## config.mk

```make
export PLATFORM = ihp-sg13g2
export DESIGN_NAME = i2c_target_regfile
export DESIGN_NICKNAME = d
export VERILOG_FILES = /design/src/rtl/i2c_target_regfile.sv
export SDC_FILE = /design/constraint.sdc
export NUM_CORES = 1
export LEC_CHECK = 0
export BUFFER_PORTS_ARGS = -buffer_cell sg13g2_buf_4
export CAP_MARGIN = 20
export CORE_MARGIN = 22
export CORE_UTILIZATION = 25
export CTS_BUF_LIST = sg13g2_buf_8
export CTS_CLUSTER_SIZE = 8
export DETAILED_ROUTE_END_ITERATION = 16
export GPL_ROUTABILITY_DRIVEN = 0
export PLACE_DENSITY_LB_ADDON = 0.3
export SLEW_MARGIN = 5
export SYNTH_ARGS = -nofsm -noshare
export SYNTH_HDL_FRONTEND = slang
export SYNTH_SLANG_ARGS = --single-unit
```

## constraint.sdc

```tcl
create_clock -name clk -period 1.6 [get_ports clk]
set_input_delay 0.32 -clock clk [delete_from_list [all_inputs] [get_ports clk]]
set_output_delay 0.32 -clock clk [all_outputs]
set_load 0.005 [all_outputs]
```

## src/rtl/i2c_target_regfile.sv

```systemverilog
// I2C target exposing a byte-addressed register file; register 0 is a read-only device ID.
// The bus side supports burst writes and repeated-START burst reads with an auto-incrementing pointer.
module i2c_target_regfile #(
    parameter logic [6:0] DEV_ADDR    = 7'h1D,
    parameter int         NUM_REGS    = 64,
    parameter logic [7:0] DEVID_VALUE = 8'hE5
) (
    input  logic       clk,
    input  logic       rst,
    input  logic       scl_i,
    input  logic       sda_i,
    output logic       sda_oe,
    input  logic       host_we,
    input  logic [7:0] host_addr,
    input  logic [7:0] host_wdata,
    output logic       wr_valid,
    output logic [7:0] wr_addr,
    output logic [7:0] wr_data,
    output logic       busy,
    output logic [3:0] dbg_state
);

    localparam int AW = (NUM_REGS > 2) ? $clog2(NUM_REGS) : 1;

    typedef enum logic [3:0] {
        S_IDLE, S_ADDR, S_ADDR_ACK, S_REG, S_REG_ACK,
        S_WDATA, S_WDATA_ACK, S_RDATA, S_RDATA_ACK, S_WAIT_STOP
    } state_t;

    logic r_scl_s1, r_scl_s2, r_scl_d;
    logic r_sda_s1, r_sda_s2, r_sda_d;
    logic r_start, r_stop, r_rise, r_fall, r_bit;
    logic w_start, w_stop, w_scl_rise, w_scl_fall;

    // Synchronizers idle high so reset never fabricates a bus event.
    assign w_start    = r_scl_s2 & r_scl_d & r_sda_d & ~r_sda_s2;
    assign w_stop     = r_scl_s2 & r_scl_d & ~r_sda_d & r_sda_s2;
    assign w_scl_rise = r_scl_s2 & ~r_scl_d;
    assign w_scl_fall = ~r_scl_s2 & r_scl_d;

    always_ff @(posedge clk) begin
        if (rst) begin
            r_scl_s1 <= 1'b1; r_scl_s2 <= 1'b1; r_scl_d <= 1'b1;
            r_sda_s1 <= 1'b1; r_sda_s2 <= 1'b1; r_sda_d <= 1'b1;
            r_start  <= 1'b0; r_stop   <= 1'b0;
            r_rise   <= 1'b0; r_fall   <= 1'b0; r_bit <= 1'b1;
        end else begin
            r_scl_s1 <= scl_i;    r_scl_s2 <= r_scl_s1; r_scl_d <= r_scl_s2;
            r_sda_s1 <= sda_i;    r_sda_s2 <= r_sda_s1; r_sda_d <= r_sda_s2;
            r_start  <= w_start;  r_stop   <= w_stop;
            r_rise   <= w_scl_rise;
            r_fall   <= w_scl_fall;
            r_bit    <= r_sda_s2;
        end
    end

    state_t          r_state;
    logic [3:0]      r_bitcnt;
    logic [7:0]      r_shift;
    logic [AW-1:0]   r_ptr;
    logic            r_rw;
    logic            r_sda_oe, r_busy, r_wr_valid;
    logic [7:0]      r_wr_addr, r_wr_data;
    logic [7:0]      r_regs [NUM_REGS];
    logic [7:0]      w_byte, w_rdata;
    logic            w_match;
    logic            w_unused_host_hi;

    assign w_byte           = {r_shift[6:0], r_bit};
    assign w_match          = (w_byte[7:1] == DEV_ADDR);
    assign w_rdata          = (r_ptr == '0) ? DEVID_VALUE : r_regs[r_ptr];
    assign w_unused_host_hi = ^host_addr;

    // wr_valid is a one-cycle strobe with no ready: wr_addr/wr_data are valid only while it is high.
    always_ff @(posedge clk) begin
        if (rst) begin
            r_state    <= S_IDLE;
            r_bitcnt   <= 4'd0;
            r_shift    <= 8'd0;
            r_ptr      <= '0;
            r_rw       <= 1'b0;
            r_sda_oe   <= 1'b0;
            r_busy     <= 1'b0;
            r_wr_valid <= 1'b0;
            r_wr_addr  <= 8'd0;
            r_wr_data  <= 8'd0;
            for (int i = 0; i < NUM_REGS; i++) r_regs[i] <= 8'd0;
        end else begin
            r_wr_valid <= 1'b0;
            if (host_we && host_addr[AW-1:0] != '0)
                r_regs[host_addr[AW-1:0]] <= host_wdata;
            if (r_start) begin
                r_state  <= S_ADDR;
                r_bitcnt <= 4'd0;
                r_sda_oe <= 1'b0;
            end else if (r_stop) begin
                r_state  <= S_IDLE;
                r_bitcnt <= 4'd0;
                r_sda_oe <= 1'b0;
                r_busy   <= 1'b0;
            end else begin
                case (r_state)
                    S_ADDR, S_REG, S_WDATA: begin
                        if (r_rise && r_bitcnt != 4'd8) begin
                            r_shift  <= w_byte;
                            r_bitcnt <= r_bitcnt + 4'd1;
                            if (r_bitcnt == 4'd7) begin
                                if (r_state == S_ADDR) begin
                                    r_busy <= w_match;
                                    r_rw   <= w_byte[0];
                                    if (!w_match) r_state <= S_WAIT_STOP;
                                end else if (r_state == S_REG) begin
                                    r_ptr <= w_byte[AW-1:0];
                                end else begin
                                    // Register 0 is read-only: the byte is still ACKed.
                                    if (r_ptr != '0) begin
                                        r_regs[r_ptr] <= w_byte;
                                        r_wr_valid    <= 1'b1;
                                        r_wr_addr     <= 8'(r_ptr);
                                        r_wr_data     <= w_byte;
                                    end
                                    r_ptr <= r_ptr + AW'(1);
                                end
                            end
                        end else if (r_fall && r_bitcnt == 4'd8) begin
                            r_sda_oe <= 1'b1;
                            r_bitcnt <= 4'd0;
                            r_state  <= (r_state == S_ADDR) ? S_ADDR_ACK :
                                        (r_state == S_REG)  ? S_REG_ACK  : S_WDATA_ACK;
                        end
                    end
                    S_ADDR_ACK: begin
                        if (r_fall) begin
                            r_bitcnt <= 4'd0;
                            if (r_rw) begin
                                r_state  <= S_RDATA;
                                r_shift  <= w_rdata;
                                r_sda_oe <= ~w_rdata[7];
                            end else begin
                                r_state  <= S_REG;
                                r_sda_oe <= 1'b0;
                            end
                        end
                    end
                    S_REG_ACK, S_WDATA_ACK: begin
                        if (r_fall) begin
                            r_state  <= S_WDATA;
                            r_sda_oe <= 1'b0;
                        end
                    end
                    S_RDATA: begin
                        if (r_rise && r_bitcnt != 4'd8) begin
                            r_shift  <= {r_shift[6:0], 1'b0};
                            r_bitcnt <= r_bitcnt + 4'd1;
                        end else if (r_fall && r_bitcnt == 4'd8) begin
                            r_sda_oe <= 1'b0;
                            r_ptr    <= r_ptr + AW'(1);
                            r_state  <= S_RDATA_ACK;
                        end else if (r_fall && r_bitcnt != 4'd0) begin
                            r_sda_oe <= ~r_shift[7];
                        end
                    end
                    S_RDATA_ACK: begin
                        if (r_rise && r_bit) begin
                            r_state <= S_WAIT_STOP;
                        end else if (r_fall) begin
                            r_state  <= S_RDATA;
                            r_bitcnt <= 4'd0;
                            r_shift  <= w_rdata;
                            r_sda_oe <= ~w_rdata[7];
                        end
                    end
                    S_IDLE, S_WAIT_STOP: r_sda_oe <= 1'b0;
                    default: r_state <= S_IDLE;
                endcase
            end
        end
    end

    assign sda_oe    = r_sda_oe;
    assign wr_valid  = r_wr_valid;
    assign wr_addr   = r_wr_addr;
    assign wr_data   = r_wr_data;
    assign busy      = r_busy;
    assign dbg_state = r_state;

endmodule

```

# After elaboration in Yosys (flattened, before gate mapping)

Memory sizes are Yosys's and may differ from the RTL's. A register that Yosys moved wholly into a read port is not among the register bits.
Index checks and enable logic that the tools add are counted.

Memories kept: 1
Output and inout bits: 23
Bits in registers: 50
Word-level logic and storage cells: 193
Bits in writable memories: 512
Input bits: 21

Mux-type cells: 77
Add/subtract/negate cells: 2
Equality and inequality tests: 42
Reduce and logical (&&, ||, !) cells: 32
Bitwise logic cells: 18

Memories:

| name   | words | bits a word | read ports | clocked after Yosys merged registers in | write ports | RTL line | RTL |
|---|---|---|---|---|---|---|---|
| r_regs | 64    | 8           | 1          | 1                                       | 64          | 64       | `logic [7:0] r_regs [NUM_REGS];` |

Operators with widths:

| operator                                                              | count |
|---|---|
| 8-bit 2-to-1 mux                                                      | 9 |
| 4-bit 2-to-1 mux                                                      | 16 |
| 6-bit 2-to-1 mux                                                      | 10 |
| 1-bit 2-to-1 mux                                                      | 34 |
| 8-bit case mux with 4 select lines                                    | 1 |
| 2-bit != test, second input constant                                  | 13 |
| 5-bit != test, second input constant                                  | 5 |
| 4-bit case mux with 6 select lines                                    | 1 |
| 3-bit != test, second input constant                                  | 7 |
| 4-bit by 3-bit equality test with 1-bit output, second input constant | 5 |
| 4-bit != test, second input constant                                  | 5 |
| 10-bit AND reduction                                                  | 2 |
| 9-bit AND reduction                                                   | 2 |
| 6-bit nonzero test                                                    | 3 |
| 4-bit case mux with 4 select lines                                    | 1 |
| 8-bit AND reduction                                                   | 2 |
| 8-bit OR reduction                                                    | 2 |
| 4-bit equality test, second input constant                            | 3 |
| 6-bit case mux with 2 select lines                                    | 1 |
| 1-bit inverter                                                        | 11 |
| 2-bit nonzero test                                                    | 5 |
| 4-bit by 2-bit equality test with 1-bit output, second input constant | 2 |
| 4-bit nonzero test                                                    | 2 |
| 1-bit bitwise AND                                                     | 7 |
| other kinds (15)                                                      | 22 |

# Longest topological paths before layout

Gate-level depths: netlist (run 1).

Depth after elaboration: 13
Mapped depth: 13
Gate-level depth less buffers: 7

# Worst setup path after synthesis (run 1)

Ideal clock, no wire load.

Kind: register to register
Start point: register r_bitcnt[1]
End point: memory r_regs[15][3]
Required time: 1.478 ns
Data arrival time: 1.431 ns
Library setup time: 0.122 ns
Path buffers: 5
Stages on the path, launching flop included: 12
Setup slack: 0.047 ns
Period minus slack after synthesis: 1.553 ns
Cell sequence: dfrbpq_1 > buf_16 > and3_2 > buf_8 > nand4_1 > buf_4 > nor4_2 > nand2_2 > buf_8 > nor2_2 > buf_8 > mux2_1

RTL lines:

| what                     | RTL line | RTL |
|---|---|---|
| start: declaration       | 58       | `logic [3:0] r_bitcnt;` |
| start signal: assignment | 106      | `r_bitcnt <= r_bitcnt + 4'd1;` |
| start signal: assignment | 154      | `r_bitcnt <= r_bitcnt + 4'd1;` |
| end: declaration         | 64       |  |

==> summary.txt, run 1 <==
Initial Utilization - 25.2%
Final ANT Viol Nets - 0
Tcrit/Tclk final - 113%
most frequently used flop master after synthesis - dfrbpq_1
number of global-route vias before repair - 31,800
core area - 0.262 mm²
largest net degree at the start of global routing - 17
CP delay by family, top - multiplexers
WL final - 176,000 µm
crit path DAT - 2080 ps
max cap viols - 0
initial antenna violation count - 0
row cnt - 135
DR pass1 iterations - 4
CTS tree - done
number of inserted diodes - 0
Die Wd - 558 µm
share of layout cells above drive strength 1 - 19.1%
cell count after synthesis - 4,214
Metal4 WL post-DR - 4680 µm
slowest stage delay, CP - 350 ps
Least-Margin Pin Slew - 424 ps
number of remaining DRC errors - 0
synthesized area - 0.0660 mm²
slew margin rel. - 83.1%
unrepaired setup endpoints after global routing - yes
DP Worst Slack - -324 ps
Seq/Total Area, Yosys - 41.5%
Cell variety after synth - 39
worst skew pair latency - 400 ps
Syn-to-layout area delta - 21.4%
gr ovfl total - 0
PD cells - 355 mW/mm²
PortBufs - 39
CTS root buffer - buf_8
Well Taps - 0
Die Y - 558 µm
first-pass GRT wire length - 253,000 µm
GRT Overall Usage - 7.15%
Syn Area/Cell - 15.7 µm²
Clock Sinks - 560
Worst Skew - 22.7 ps
Worst setup EP type - flip-flop
total die area - 0.311 mm²
leakage power - 11,800 nW
final hold violations - 0
hold crit path type - input pin to flip-flop
CP max-delay cell - a221oi_1
vias per cell - 5.89
fin. max-slew vios - 0
wire per inst - 33.1 µm
peak supply drop - 15.3 mV
max-fanout violation count - 1
CP Launch Type - flip-flop
Metal3 wire length - 85,100 µm
Tot Pwr - 28.5 mW
CTS Hold Bufs - 0
worst setup margin - -214 ps
H-tree Lvls - 4
final setup vio count - 9
R2R setup slack - -210 ps
wire length on Metal2 - 86,500 µm
hpwl dp - 137,000 µm
clock buffer depth - 3
WP buf/inv - 3
fin crit period - 1810 ps
Crit Path Category - flip-flop to flip-flop
CTS clk-pin slew, worst paths - 30 ps
fmax - 0.551 GHz
nets@finish - 5,339
Yosys warning count - 1
crit path max fanout - 5
IO Pins - 44
Seq cells post-synth - 560
critical path, cell by cell - buf_16 -> buf_16 -> mux4_1 -> mux2_2 -> mux2_2 -> a221oi_1 -> buf_2 -> nand3b_1 -> a21oi_1
TritonCTS Buffers - 88
status - complete, but fails checks
initial DRC count - 1,675
violated checks - max-fanout violations, negative setup slack
Critical Path RT - 1860 ps
total number of vias - 31,400
[where the power goes]
group	total (mW)	internal (mW)	switching, mW
sequential	19.0	19.0	0.0243
combinational	0.998	0.260	0.737
clock	8.47	4.48	3.98
total	28.5	23.7	4.74
[metrics by stage]
step	instance area, µm²	util (%)	setup TNS (ps)	hold slack (ps)	instances
finish	80100	30.6	-1150	121	5332
global placement	75000	28.6	-3440	252	5182
CTS	77700	29.6	-1250	48.9	5295
detailed placement	75000	28.6	-4380	263	5182
global route	80100	30.6	-19650	29.0	5332
floorplan	70100	-	0	243	4774
[cells by family (layout without fill, tap and decap cells)]
family / Yosys count / after routing / share of synthesized area [%]
AO/OA/AOI/OAI: 974 / 974 / 13.8
XOR/XNOR: 1 / 1 / 0.0220
buffers and inverters: 937 / 1495 / 13.3
flip-flops: 560 / 560 / 41.5
multiplexers: 378 / 378 / 13.6
other: 2 / 562 / 0.0220
AND/OR/NAND/NOR: 1362 / 1362 / 17.7
[per-layer routing]
layer,global-route usage [%],share of wire [%],vias up
Metal3,12.8,48,570
Metal1,-,-,16300
Metal4,0.196,2.7,6
Metal5,0,0.023,-
Metal2,15.9,49,14500
[synth_stat cells (all sizes together) (4+ instances only)]
cell	number	area, µm²
dfrbpq	560	27400
buf	535	6600
a21oi	487	4540
nand2	469	3560
o21ai	431	3910
inv	402	2190
nor3	401	3670
mux2	272	4940
nor2	209	1640
nor2b	142	1300
mux4	106	4040
nand2b	36	337
a22oi	30	325
nand3	27	245
a221oi	19	276
and2	16	145
nand3b	14	178
or2	14	127
nand4	13	142
nor4	12	196
a21o	7	88.9
and3	4	50.8
[flip-flops by register name (all words and copies together) (netlist names), 4 cells and up, named ones only]
register   flops
r_regs       504
r_shift        8
wr_data        8
r_ptr          6
wr_addr        6
dbg_state      4
r_bitcnt       4
[what timing repair did]
action                                  CTS  global route
setup buffers                            11            39
gates resized for setup                  40           389
gates cloned                              0             0
endpoints found under the setup margin   74           447
pin swaps                                19            59
[final timing paths]
path,start,to,depth (start not counted)
setup / recovery,flip-flop,sda_oe,9
hold / removal,scl_i,r_scl_s1,2
setup reg to reg,flip-flop,sda_oe,9
hold reg to reg,r_sda_s2,r_start,1
[placed cells by master (no fill, tap or decap), drive strengths merged, types with 2 or more instances in the layout]
cell type | netlist | routed
o21ai | 431 | 431
or3 | 2 | 2
buf | 535 | 1086
tielo | 1 | 2
nor2 | 209 | 209
nand4 | 13 | 13
a22oi | 30 | 30
inv | 402 | 409
mux2 | 272 | 272
nand3 | 27 | 27
mux4 | 106 | 106
dfrbpq | 560 | 560
nand2b | 36 | 36
a221oi | 19 | 19
nand3b | 14 | 14
or4 | 3 | 3
nor2b | 142 | 142
nor4 | 12 | 12
nand2 | 469 | 469
nor3 | 401 | 401
and2 | 16 | 16
tiehi | 1 | 560
or2 | 14 | 14
and3 | 4 | 4
a21o | 7 | 7
a21oi | 487 | 487
[worst register-to-register path, delay by kind of cell (launching register included)]
kind	cells	stage delay (ps)
flops	1	220
simple gates	1	100
buf+inv	3	370
mux	3	560
compound gates	2	440
[layout make-up]
cell class / instances / area [µm²]
tie: 562 / 4080
timing repair buffer: 989 / 13400
fill: 17500 / 182000
inverter: 402 / 2190
sequential: 560 / 27400
clock buffer: 97 / 2290
multi-input combinational: 2715 / 30700
clock inverter: 7 / 39.9
(Power assumes the default switching activity.)
==> inputs of run 2 (changes only) <==
--- a/config.mk
+++ b/config.mk
@@ -13,7 +13,7 @@
 export CTS_CLUSTER_SIZE = 8
 export DETAILED_ROUTE_END_ITERATION = 16
 export GPL_ROUTABILITY_DRIVEN = 0
-export PLACE_DENSITY_LB_ADDON = 0.3
+export PLACE_DENSITY = 0.43
 export SLEW_MARGIN = 5
 export SYNTH_ARGS = -nofsm -noshare
 export SYNTH_HDL_FRONTEND = slang
==> run 2 against run 1 <==
The run still ends with max-fanout violations, negative setup slack unresolved. Utilization decreased by 0.78 points. Design area decreased by 2.5%. Sequential share of layout area increased by 0.90 points. Hold slack improved by 58 ps. Power increased by 0.26%. Via count decreased by 0.47%. Maximum frequency increased by 6.5%. Combinational power about the same. Register-to-register slack improved by 110 ps. Cell count decreased by 0.53%. Flip-flop and latch count unchanged. Critical path type unchanged. Largest power group unchanged.
==> summary.txt, run 2 (synthesis results as in run 1) <==
status - complete, but fails checks (unchanged)
violated checks - max-fanout violations, negative setup slack (unchanged)
CP delay by family, top - multiplexers (unchanged)
Syn-to-layout area delta - 18.3% (was 21.4%)
total number of vias - 31,300 (was 31,400)
number of remaining DRC errors - 0 (unchanged)
WHS Path Cells - 3 (was 2)
nets@finish - 5,310 (was 5,339)
WP buf/inv - 3 (unchanged)
Initial Utilization - 25.2% (unchanged)
crit path max fanout - 6 (was 5)
share of layout cells above drive strength 1 - 15.0% (was 19.1%)
worst skew pair latency - 410 ps (was 400 ps)
PD cells - 365 mW/mm² (was 355 mW/mm²)
Critical Path RT - 1900 ps (was 1860 ps)
Final ANT Viol Nets - 0 (unchanged)
row cnt - 135 (unchanged)
fin crit period - 1700 ps (was 1810 ps)
fin cells - 5,304 (was 5,332)
Worst Skew - 16.1 ps (was 22.7 ps)
max FFs per register - 504 (unchanged)
Well Taps - 0 (unchanged)
critical path, cell by cell - buf_16 -> buf_1 -> buf_8 -> mux4_1 -> mux4_1 -> a22oi_1 -> o21ai_1 -> a21o_1 (was buf_16 -> buf_16 -> mux4_1 -> mux2_2 -> mux2_2 -> a221oi_1 -> buf_2 -> nand3b_1 -> a21oi_1)
initial antenna violation count - 1 (was 0)
Die Y - 558 µm (unchanged)
Placement Cell Area - 0.0745 mm² (was 0.0750 mm²)
R2R depth - 8 (was 9)
fmax - 0.587 GHz (was 0.551 GHz)
wire per inst - 35.1 µm (was 33.1 µm)
peak supply drop - 8.74 mV (was 15.3 mV)
slowest stage delay, CP - 290 ps (was 350 ps)
gr ovfl total - 0 (unchanged)
H-tree Lvls - 4 (unchanged)
CTS tree - done (unchanged)
CP most frequent cell - mux4_1
final non-filler cell area - 0.0781 mm² (was 0.0801 mm²)
total placed cells including tap cells - 5,161 (was 5,182)
number of global-route vias before repair - 31,500 (was 31,800)
CTS clk-pin slew, worst paths - 40 ps (was 30 ps)
max cap viols - 0 (unchanged)
slew margin rel. - 80.1% (was 83.1%)
CP max-delay cell - mux4_1 (was a221oi_1)
Worst Hold Slack - 179 ps (was 121 ps)
vias per cell - 5.89 (about the same)
final hold violations - 0 (unchanged)
hold crit path type - input pin to flip-flop (unchanged)
DR pass1 iterations - 5 (was 4)
TritonCTS Buffers - 88 (unchanged)
leakage power - 11,900 nW (was 11,800 nW)
Die Wd - 558 µm (unchanged)
IO Pins - 44 (unchanged)
core area - 0.262 mm² (unchanged)
CP Launch Type - flip-flop (unchanged)
Critical Path Stages - 8 (was 9)
commonest non-fill, non-tap cells in the layout - tiehi, dfrbpq_1, a21oi_1, buf_1, o21ai_1 (unchanged)
first-pass GRT wire length - 262,000 µm (was 253,000 µm)
Crit Path Category - flip-flop to flip-flop (unchanged)
Util after Layout - 29.8% (was 30.6%)
WL final - 186,000 µm (was 176,000 µm)
largest reg by FF count - r_regs (unchanged)
total die area - 0.311 mm² (unchanged)
largest net degree at the start of global routing - 17 (unchanged)
Worst setup EP type - flip-flop (unchanged)
hpwl dp - 142,000 µm (was 137,000 µm)
Tcrit/Tclk final - 106% (was 113%)
GRT Overall Usage - 7.61% (was 7.15%)
unrepaired setup endpoints after global routing - yes (unchanged)
final setup vio count - 7 (was 9)
PortBufs - 39 (unchanged)
setup_tns - -361 ps (was -1150 ps)
Hold Startpoint - host_wdata[5] (was scl_i)
Least-Margin Pin Slew - 499 ps (was 424 ps)
max-fanout violation count - 2 (was 1)
fin. max-slew vios - 0 (unchanged)
Clock Sinks - 560 (unchanged)
clock buffer depth - 3 (unchanged)
commonest non-fill, non-tap cell in the layout - tiehi (unchanged)
initial DRC count - 1,530 (was 1,675)
worst setup margin - -104 ps (was -214 ps)
crit path DAT - 2000 ps (was 2080 ps)
CTS root buffer - buf_8 (unchanged)
[run 2: cell types whose count changed in the layout (fill, tap and decap cells not counted), sizes merged]
| cell | delta |
|---|---|
| antennanp | +3 |
| buf | -31 |
| dlygate4sd3 | +2 |
| inv | -2 |
[run 2: layout make-up]
class / count / area (µm²)
Clock buffer: 97 / 2290
Multi-Input combinational cell: 2715 / 30000
Sequential cell: 560 / 27400
Antenna cell: 3 / 16.3
Clock inverter: 5 / 32.7
Timing Repair Buffer: 960 / 12000
Fill cell: 17600 / 184000
Inverter: 402 / 2190
Tie cell: 562 / 4080
[run 2: where the power goes]
part           switching [mW]  internal [mW]
registers              0.0240           19.0
clock network            4.03           4.47
logic                   0.748          0.273
[run 2: timing repair]
item	4_1_cts	5_1_grt
setup buffers	9	29
endpoints found under the setup margin	69	350
resized for setup	36	106
pin swaps	12	32
hold buffers	0	2
hold endpoints to repair	0	2
[run 2: worst min-delay path: cells and delay by family]
| kind | cells | cell delay (ps) |
|---|---|---|
| buffers and inverters | 1 | 90 |
| AOI/OAI and AO/OA | 2 | 130 |
[run 2: worst paths after layout]
check / slack, ps / end
max: -100 / r_shift[1]
min: 180 / r_regs[42][5]
max reg2reg: -100 / r_shift[1]
min reg2reg: 270 / r_rise
[run 2: per-layer routing]
layer	vias up	wire length [µm]	track usage (%)
Metal1	16300	-	-
Metal2	14500	90000	16.8
Metal3	465	91900	13.8
Metal4	4	4040	0.0702
Metal5	-	22	0
[run 2: through the flow]
step / setup slack [ps] / power, mW
after floorplan: 46.7 / 19.7
after global placement: -208 / 20.2
after detailed placement: -168 / 20.2
after CTS: -105 / 28.7
after global routing: -215 / 29.4
final: -104 / 28.5
==> inputs of run 3 (changes only) <==
--- a/config.mk
+++ b/config.mk
@@ -5,15 +5,15 @@
 export SDC_FILE = /design/constraint.sdc
 export NUM_CORES = 1
 export LEC_CHECK = 0
-export BUFFER_PORTS_ARGS = -buffer_cell sg13g2_buf_4
 export CAP_MARGIN = 20
 export CORE_MARGIN = 22
-export CORE_UTILIZATION = 25
+export CORE_UTILIZATION = 59
 export CTS_BUF_LIST = sg13g2_buf_8
 export CTS_CLUSTER_SIZE = 8
 export DETAILED_ROUTE_END_ITERATION = 16
+export DONT_BUFFER_PORTS = 1
 export GPL_ROUTABILITY_DRIVEN = 0
-export PLACE_DENSITY = 0.43
+export PLACE_DENSITY = 0.83
 export SLEW_MARGIN = 5
 export SYNTH_ARGS = -nofsm -noshare
 export SYNTH_HDL_FRONTEND = slang
==> run 3 against run 2 <==
The run still ends with max-fanout violations, negative setup slack unresolved. Combinational power fell by 47%. Sequential power about the same. Cell count shrank 3.4%. Maximum frequency up 0.96%. Highest routed layer unchanged. Via count is 13% higher. Critical endpoint is now r_shift[0]. Sequential share of layout area decreased by 0.55 points. Largest power group unchanged. Non-clock buffer count fell by 173.
==> summary.txt, run 3 (synthesis results as in run 1) <==
status - complete, but fails checks (unchanged)
violated checks - max-fanout violations, negative setup slack (unchanged)
TritonCTS Buffers - 87 (was 88)
largest reg by FF count - r_regs (unchanged)
Well Taps - 0 (unchanged)
CTS tree - done (unchanged)
number of global-route vias before repair - 30,800 (was 31,500)
total number of vias - 35,400 (was 31,300)
nets@finish - 5,136 (was 5,310)
Util after Layout - 71.4% (was 29.8%)
hold crit path type - input pin to flip-flop (unchanged)
Worst setup EP type - flip-flop (unchanged)
share of layout cells above drive strength 1 - 20.6% (was 15.0%)
fin cells - 5,123 (was 5,304)
Hold Startpoint - host_wdata[7] (was host_wdata[5])
row cnt - 88 (was 135)
worst setup margin - -87.5 ps (was -104 ps)
Clock Sinks - 560 (unchanged)
fin. max-slew vios - 0 (unchanged)
clock buffer depth - 3 (unchanged)
number of inserted diodes - 0 (was 3)
wire length on Metal2 - 78,700 µm (was 90,000 µm)
PortBufs - 0 (was 39)
Tcrit/Tclk final - 105% (was 106%)
leakage power - 2680 nW (was 11,900 nW)
commonest non-fill, non-tap cells in the layout - tiehi, dfrbpq_1, o21ai_1, nand2_1, inv_1 (was tiehi, dfrbpq_1, a21oi_1, buf_1, o21ai_1)
gr ovfl total - 0 (unchanged)
R2R depth - 10 (was 8)
crit path max fanout - 8 (was 6)
end of the worst hold path - r_regs[63][7] (was r_regs[42][5])
R2R setup slack - -90 ps (was -100 ps)
setup_tns - -586 ps (was -361 ps)
WHS Path Cells - 2 (was 3)
Metal4 WL post-DR - 23,900 µm (was 4040 µm)
H-tree Lvls - 4 (unchanged)
initial antenna violation count - 0 (was 1)
Initial Utilization - 59.4% (was 25.2%)
# fillers - 4,286 (was 17,600)
Worst Skew - 15.9 ps (was 16.1 ps)
total placed cells including tap cells - 4,927 (was 5,161)
fin crit period - 1690 ps (was 1700 ps)
Syn-to-layout area delta - 20.2% (was 18.3%)
Die Wd - 379 µm (was 558 µm)
CTS root buffer - buf_8 (unchanged)
vias per cell - 6.91 (was 5.89)
DR pass1 iterations - 5 (unchanged)
Die Y - 379 µm (was 558 µm)
wire per inst - 34.7 µm (was 35.1 µm)
peak supply drop - 15.9 mV (was 8.74 mV)
PD cells - 351 mW/mm² (was 365 mW/mm²)
initial DRC count - 3,619 (was 1,530)
crit path DAT - 1930 ps (was 2000 ps)
WL final - 178,000 µm (was 186,000 µm)
core area - 0.111 mm² (was 0.262 mm²)
largest net degree at the start of global routing - 555 (was 17)
Least-Margin Pin Slew - 719 ps (was 499 ps)
unrepaired setup endpoints after global routing - yes (unchanged)
Critical Path RT - 1840 ps (was 1900 ps)
Metal3 wire length - 74,400 µm (was 91,900 µm)
slew margin rel. - 71.3% (was 80.1%)
max cap viols - 0 (unchanged)
total die area - 0.143 mm² (was 0.311 mm²)
CTS clk-pin slew, worst paths - 40 ps (about the same)
max FFs per register - 504 (unchanged)
number of remaining DRC errors - 0 (unchanged)
GRT Overall Usage - 13.8% (was 7.61%)
commonest non-fill, non-tap cell in the layout - tiehi (unchanged)
fmax - 0.593 GHz (was 0.587 GHz)
hpwl dp - 109,000 µm (was 142,000 µm)
RR Endpoint - r_shift[0] (was r_shift[1])
IO Pins - 44 (unchanged)
Crit Path Category - flip-flop to flip-flop (unchanged)
first-pass GRT wire length - 231,000 µm (was 262,000 µm)
final hold violations - 0 (unchanged)
final setup vio count - 20 (was 7)
CP Launch Type - flip-flop (unchanged)
max-fanout violation count - 1 (was 2)
Worst Hold Slack - 85.6 ps (was 179 ps)
worst skew pair latency - 390 ps (was 410 ps)
Tot Pwr - 27.9 mW (was 28.5 mW)
Final ANT Viol Nets - 0 (unchanged)
run 3: cell types whose count changed in the layout (fill, tap and decap cells not counted), sizes merged:
cell / delta
buf: -173
antennanp: -3
inv: -5
run 3: cell type report:
cell class / count / area [µm²] / area share [%]
Clock buffer: 97 / 2290 / 2.88
Inverter: 402 / 2190 / 2.76
Multi-Input combinational cell: 2715 / 31800 / 40.1
Sequential cell: 560 / 27400 / 34.6
Tie cell: 562 / 4080 / 5.14
Timing Repair Buffer: 787 / 11500 / 14.5
run 3: worst max path at each step:
stage	from	to	slack (ps)	cells after the start
finish	flip-flop	r_shift[0]	-90	10
floorplan	r_bitcnt[1]	r_regs[15][3]	50	11
global route	rst	r_regs[47][5]	-590	12
global placement	rst	r_regs[45][7]	-370	10
detailed placement	rst	r_regs[45][4]	-400	10
CTS	flip-flop	r_shift[3]	-70	9
run 3: worst max-delay path, stage by stage (launching register included):
cell      delay (ps)
dfrbpq_2         230
buf_16           110
buf_16            90
buf_8             90
mux4_1           240
nand2_1           90
nand3_1          210
and3_1           140
or4_1            210
nand3_1           60
a21oi_1           60
run 3: layer usage:
metal / global-route usage [%] / up-vias / share of wire [%]
Metal4: 1.02 / 98 / 13
Metal2: 32.7 / 16400 / 44
Metal1: - / 15900 / -
Metal5: 0.0711 / - / 0.52
Metal3: 22.6 / 2976 / 42
run 3: power breakdown:
part | switching, mW | internal [mW]
Sequential | 0.0293 | 19.0
Clock | 3.86 | 4.46
Combinational | 0.392 | 0.148
Total | 4.28 | 23.6
run 3: through the flow:
step | setup WS, ps | cell area, µm²
finish | -87.5 | 79300
global route | -588 | 79300
CTS | -66.9 | 74100
detailed placement | -399 | 71500
global placement | -374 | 71500
floorplan | 46.7 | 70100
run 3: timing repair:
action,4_1_cts,5_1_grt
endpoints found under the hold margin,1,1
gates resized for setup,34,651
endpoints found under the setup margin,367,522
pin swaps,17,200
hold buffers,1,1
setup buffers,8,92
